## src/rtl/sonar_scan.sv

```systemverilog
// Multi-channel ultrasonic ranging sequencer: fires one trigger at a time and
// times each synchronized echo pulse in pluse_us strobes.
module sonar_scan #(
  parameter int unsigned NCH        = 4,
  parameter int unsigned W          = 16,
  parameter int unsigned TRIG_US    = 10,
  parameter int unsigned TIMEOUT_US = 30000,
  parameter int unsigned GAP_US     = 50
) (
  input  logic           clk_sys,
  input  logic           rst,
  input  logic           pluse_us,
  input  logic [NCH-1:0] ch_mask,
  input  logic           fire_measure,
  input  logic           cont_en,
  output logic [NCH-1:0] trig,
  input  logic [NCH-1:0] echo,
  output logic           busy,
  output logic           done_measure,
  output logic [2:0]     ch_measure,
  output logic [1:0]     err_measure,
  output logic [W-1:0]   data_measure
);

  localparam int unsigned IW = (NCH > 1) ? $clog2(NCH) : 1;
  localparam logic [W-1:0] TRIG_LAST = W'(TRIG_US - 1);
  localparam logic [W-1:0] TO_LAST   = W'(TIMEOUT_US - 1);
  localparam logic [W-1:0] TO_VAL    = W'(TIMEOUT_US);
  localparam logic [W-1:0] GAP_LAST  = W'(GAP_US - 1);

  typedef enum logic [2:0] {
    IDLE, CHECK, TRIG, WAIT_RISE, MEASURE, REPORT, GAP
  } state_t;

  state_t         state_q, state_d;
  logic [NCH-1:0] e1_q, es_q, esp_q;
  logic [NCH-1:0] mask_q, mask_d;
  logic [2:0]     cur_q, cur_d;
  logic [W-1:0]   cnt_q, cnt_d;
  logic [2:0]     ch_q, ch_d;
  logic [1:0]     err_q, err_d;
  logic [W-1:0]   data_q, data_d;

  logic [IW-1:0]  cur_ix;
  logic           es_cur, rise;
  logic           hi_found;
  logic [2:0]     hi_idx, lo_idx;

  assign cur_ix = IW'(cur_q);
  assign es_cur = es_q[cur_ix];
  // Rising edge, so an echo already high when WAIT_RISE is entered times out.
  assign rise   = es_q[cur_ix] & ~esp_q[cur_ix];

  always_comb begin
    hi_found = 1'b0;
    hi_idx   = '0;
    lo_idx   = '0;
    for (int unsigned i = NCH; i > 0; i--) begin
      if (mask_q[i-1] && (3'(i - 1) > cur_q)) begin
        hi_found = 1'b1;
        hi_idx   = 3'(i - 1);
      end
      if (ch_mask[i-1]) lo_idx = 3'(i - 1);
    end
  end

  always_comb begin
    state_d = state_q;
    mask_d  = mask_q;
    cur_d   = cur_q;
    cnt_d   = cnt_q;
    ch_d    = ch_q;
    err_d   = err_q;
    data_d  = data_q;
    unique case (state_q)
      IDLE: begin
        if ((fire_measure || cont_en) && (ch_mask != '0)) begin
          state_d = CHECK;
          mask_d  = ch_mask;
          cur_d   = lo_idx;
        end
      end
      CHECK: begin
        cnt_d = '0;
        if (es_cur) begin
          state_d = REPORT;
          ch_d    = cur_q;
          err_d   = 2'd1;
          data_d  = '0;
        end else begin
          state_d = TRIG;
        end
      end
      TRIG: begin
        if (pluse_us) begin
          if (cnt_q == TRIG_LAST) begin
            state_d = WAIT_RISE;
            cnt_d   = '0;
          end else begin
            cnt_d = cnt_q + 1'b1;
          end
        end
      end
      WAIT_RISE: begin
        if (rise) begin
          state_d = MEASURE;
          cnt_d   = '0;
        end else if (pluse_us) begin
          if (cnt_q == TO_LAST) begin
            state_d = REPORT;
            ch_d    = cur_q;
            err_d   = 2'd2;
            data_d  = '0;
          end else begin
            cnt_d = cnt_q + 1'b1;
          end
        end
      end
      MEASURE: begin
        if (!es_cur) begin
          state_d = REPORT;
          ch_d    = cur_q;
          err_d   = 2'd0;
          data_d  = cnt_q;
        end else if (pluse_us) begin
          if (cnt_q == TO_LAST) begin
            state_d = REPORT;
            ch_d    = cur_q;
            err_d   = 2'd3;
            data_d  = TO_VAL;
          end else begin
            cnt_d = cnt_q + 1'b1;
          end
        end
      end
      REPORT: begin
        state_d = GAP;
        cnt_d   = '0;
      end
      GAP: begin
        if (pluse_us) begin
          if (cnt_q == GAP_LAST) begin
            if (hi_found) begin
              state_d = CHECK;
              cur_d   = hi_idx;
            end else if (cont_en && (ch_mask != '0)) begin
              state_d = CHECK;
              mask_d  = ch_mask;
              cur_d   = lo_idx;
            end else begin
              state_d = IDLE;
            end
          end else begin
            cnt_d = cnt_q + 1'b1;
          end
        end
      end
      default: state_d = IDLE;
    endcase
  end

  always_ff @(posedge clk_sys) begin
    if (rst) begin
      state_q <= IDLE;
      e1_q    <= '0;
      es_q    <= '0;
      esp_q   <= '0;
      mask_q  <= '0;
      cur_q   <= '0;
      cnt_q   <= '0;
      ch_q    <= '0;
      err_q   <= '0;
      data_q  <= '0;
    end else begin
      state_q <= state_d;
      e1_q    <= echo;
      es_q    <= e1_q;
      esp_q   <= es_q;
      mask_q  <= mask_d;
      cur_q   <= cur_d;
      cnt_q   <= cnt_d;
      ch_q    <= ch_d;
      err_q   <= err_d;
      data_q  <= data_d;
    end
  end

  always_comb begin
    trig = '0;
    if (state_q == TRIG) trig[cur_ix] = 1'b1;
  end

  assign busy         = (state_q != IDLE);
  assign done_measure = (state_q == REPORT);
  assign ch_measure   = ch_q;
  assign err_measure  = err_q;
  assign data_measure = data_q;

endmodule

```

## config.mk

```make
export PLATFORM = asap7
export DESIGN_NAME = sonar_scan
export DESIGN_NICKNAME = d
export VERILOG_FILES = /design/src/rtl/sonar_scan.sv
export SDC_FILE = /design/constraint.sdc
export NUM_CORES = 1
export LEC_CHECK = 0
export BUFFER_PORTS_ARGS = -buffer_cell BUFx2_ASAP7_75t_R
export CORE_UTILIZATION = 45
export CORNER = BC
export CTS_BUF_LIST = BUFx16f_ASAP7_75t_R
export CTS_CLUSTER_SIZE = 20
export DETAILED_ROUTE_END_ITERATION = 16
export PLACE_DENSITY_LB_ADDON = 0.1
export REMOVE_ABC_BUFFERS = 1
export SYNTH_ARGS = -nofsm -noshare
export SYNTH_HDL_FRONTEND = slang
export SYNTH_SLANG_ARGS = --single-unit
```

## constraint.sdc

```tcl
# times in ps, capacitances in fF
create_clock -name clk_sys -period 284 [get_ports clk_sys]
set_clock_uncertainty 5 [all_clocks]
set_input_delay 28.4 -clock clk_sys [delete_from_list [all_inputs] [get_ports clk_sys]]
set_output_delay 28.4 -clock clk_sys [all_outputs]
set_load 1 [all_outputs]
```

==> tab_implementation.tex <==
\begin{tabular}{lr}
\hline
Metric & Value \\
\hline
\multicolumn{2}{l}{\textbf{Run status}} \\
Result of the run & completed \\
\multicolumn{2}{l}{\textbf{Timing}} \\
Number of endpoints with negative hold slack in the final report & 0 \\
Share of the cycle needed by the critical path after routing & 96.0\% \\
Tightest Pin Transition & 79.2 ps \\
Unrepaired setup endpoints after global routing & false \\
Count of endpoints failing setup in the final report & 0 \\
Relative slew slack & 75.3\% \\
Worst hold margin & 6.79 ps \\
Min setup slack post-route & 11.4 ps \\
Top achievable clock speed & 3670 MHz \\
Number of max-slew violations in the final report & 0 \\
Minimum clock period & 273 ps \\
\multicolumn{2}{l}{\textbf{Global route}} \\
Grt M4 use & 2.74\% \\
Wire length of the first global-routing pass & 1740 um \\
Global-route total usage across every layer & 8.41\% \\
Total gr overflow & 0 \\
Most congested layer reported by global routing & M2 \\
M3 track demand over resource & 16.1\% \\
Via count of the first global-routing pass & 3641 \\
M2 GRT Util & 19.8\% \\
Maximum number of pins on one net before global-route repair & 28 \\
\multicolumn{2}{l}{\textbf{Synth}} \\
Main combinational cell family by area after synthesis & compound AO/OA/AOI/OAI gates \\
Part of the Yosys area used for sequential elements & 33.0\% \\
Post-synthesis share of cell area spent on full adders, half adders and majority gates & 0\% \\
Netlist area before placement & 50.4 um2 \\
Xor-xnor portion of the synthesized cell area & 0.984\% \\
Syn Inst Count & 414 \\
Async SR Flop Fraction & 0\% \\
Top FF cell, synth & DFFHQNx1 \\
Mean Syn Cell Area & 0.122 um2 \\
Most frequent cells after synthesis & DFFHQNx1, INVx1, OA21x2 \\
Number of register bits inferred by synthesis & 57 \\
Dominant cell type by area after synthesis & DFFHQNx1 \\
Share of Yosys cell area claimed by the top area cell type & 33.0\% \\
Compound-gate portion of the synthesized area & 30.7\% \\
Cells taking the most area after synthesis & DFFHQNx1, OA21x2, AO21x1 \\
Synthesized-area fraction occupied by and/or/nand/nor cells & 25.4\% \\
Leading cell type by number of instances after synthesis & DFFHQNx1 \\
Count of different cell masters after synthesis & 36 \\
Syn. warnings & 1 \\
\multicolumn{2}{l}{\textbf{Critical path}} \\
Combined buffer and inverter count along the critical path & 2 \\
Critical Path End Type & flip-flop \\
Crit path cell chain & INVx1 > AO211x2 > AO221x1 > AO21x1 > AO21x1 > BUFx3 > NAND2x1 > OA211x2 \\
Library cell appearing most often on the critical path & AO21x1 \\
Maximum net fanout on the critical path & 13 \\
CP startpoint kind & flip-flop \\
Crit-path max cell delay & 49 ps \\
Cell with the largest stage delay on the worst path & DFFHQNx1 \\
Arrival time at the worst endpoint & 299 ps \\
Required time of the critical path & 311 ps \\
Worst setup path class & reg2reg \\
Family with the most delay on the worst path & compound AO/OA/AOI/OAI gates \\
\multicolumn{2}{l}{\textbf{Clock tree}} \\
Root cell of the clock tree & BUFx16f \\
Clock sink total & 57 \\
Post-CTS setup buffer count & 0 \\
H-tree lvl count & 3 \\
Clock tree from TritonCTS & done \\
Number of buffers inserted during clock tree synthesis & 9 \\
Clock transition time at the flip-flop clock pins of the worst setup and hold paths & 9 ps \\
Number of gates given a new drive strength after cts & 0 \\
Maximum clock path buffer count & 2 \\
CTS Hold Bufs & 4 \\
Clock Latency Late Sink & 37 ps \\
\multicolumn{2}{l}{\textbf{Power and ir drop}} \\
Total design power & 1.81 mW \\
Power density cells & 30500 nW/um2 \\
Static leakage & 39.0 nW \\
Worst supply voltage drop on vdd & 10800 uV \\
\multicolumn{2}{l}{\textbf{Layout}} \\
Share of layout cells above drive strength 1 & 39.1\% \\
Number of filler cells placed in the layout & 602 \\
Post-route insts no fill & 546 \\
Area of combinational cells with multiple inputs & 28.8 um2 \\
Antenna diode count & 0 \\
Net count of the finished layout & 478 \\
Flip-flop and latch area & 16.6 um2 \\
Area growth syn-to-layout & 18.3\% \\
\multicolumn{2}{l}{\textbf{Die}} \\
Die outline height & 12.6 um \\
Die Wd & 12.6 um \\
Core Rows & 38 \\
Floorplan Core Area & 108 um2 \\
Initial Utilization & 46.6\% \\
DIE AREA & 158 um2 \\
Number of primary I/O pins & 40 \\
\multicolumn{2}{l}{\textbf{Placement}} \\
HPWL after DPL & 796 um \\
Global placer's final weighted congestion & 0.577 \\
Worst-case setup slack after placement & 11.7 ps \\
Cells after DPL & 526 \\
Number of buffers added on ports & 39 \\
\multicolumn{2}{l}{\textbf{Detailed routing}} \\
Detailed router's first-iteration violation count & 128 \\
Routed wire length & 1080 um \\
Number of DRC violations after detailed routing & 0 \\
Count of antenna-violating nets left after detailed routing & 0 \\
Average wire per standard cell & 1.98 um \\
Number of iterations in the first detailed-routing pass & 4 \\
Post-detailed-route via-to-cell ratio & 7.07 \\
Detailed-route via count & 3860 \\
\multicolumn{2}{l}{\textbf{Flow run}} \\
Max-cap viol count & 0 \\
\multicolumn{2}{l}{\textbf{Worst hold path}} \\
Hold crit path type & in2reg \\
\hline
\end{tabular}
-- logic make-up (layout without fill, tap and decap cells) --
kind of cell    Yosys count  after routing
flops                    57             57
compound gates          134            134
buf+inv                  82            138
xor+xnor                  3              3
simple gates            138            138
-- worst paths after layout --
check,depth (start not counted),slack [ps],start,to
max,8,11,cur_q[0]$_SDFFE_PP0P_,ch_measure[1]$_SDFFE_PP0P_
min,2,7,rst,data_measure[8]$_SDFFE_PP0P_
max reg2reg,8,11,cur_q[0]$_SDFFE_PP0P_,ch_measure[1]$_SDFFE_PP0P_
min reg2reg,1,28,e1_q[2]$_SDFF_PP0_,es_q[2]$_SDFF_PP0_
-- state kept, by name, indices dropped and copies added (netlist names) --
register and cells:
cnt_q 16, data_measure 16, e1_q 4, es_q 4, esp_q 4, ch_measure 3, mask_q 3, state_q 3
cur_q 2, err_measure 2
-- placed cells by master (no fill, tap or decap), drive strengths merged, types with 3 or more instances in the layout --
cell type and n:
BUF 84, DFFHQN 57, INV 53, OA21 33, AO21 29, AND2 24
NOR2 24, NAND2 22, AOI21 18, OR3 16, AND3 15, OA211 15
OR4 12, OAI22 10, OR2 10, OAI21 8, AOI211 6, AND4 6
AO32 5, AO221 5, OR5 4, AND5 3
-- layer usage --
| metal | share of wire, % | routed length, um |
|---|---|---|
| M4 | 7.3 | 79 |
| M2 | 44 | 471 |
| M5 | 2.5 | 27 |
| M7 | 0 | 0 |
| M3 | 46 | 500 |
| M6 | 0 | 0 |
-- where the power goes --
group	internal [mW]	switching, mW
combinational	0.398	0.476
sequential	0.388	0.0439
clock	0.333	0.175
-- area by class of cell --
type | count | share of cell area [%]
clock inverters | 6 | 1.30
flip-flops and latches | 57 | 27.9
well taps | 76 | 3.72
multi-input cells | 275 | 48.3
inverters | 48 | 3.52
clock buffers | 10 | 5.38
repair buffers | 74 | 9.91
-- per-stage QoR --
stage / cell area [um2] / util, % / setup TNS, ps
2_1_floorplan: 47.5 / - / -1124
3_3_place_gp: 55.3 / 51.2 / 0
3_5_place_dp: 55.3 / 51.2 / 0
4_1_cts: 59.6 / 55.2 / 0
5_1_grt: 59.6 / 55.2 / 0
6_report: 59.6 / 55.2 / 0
Note: power is estimated with default switching activity, not from simulation.
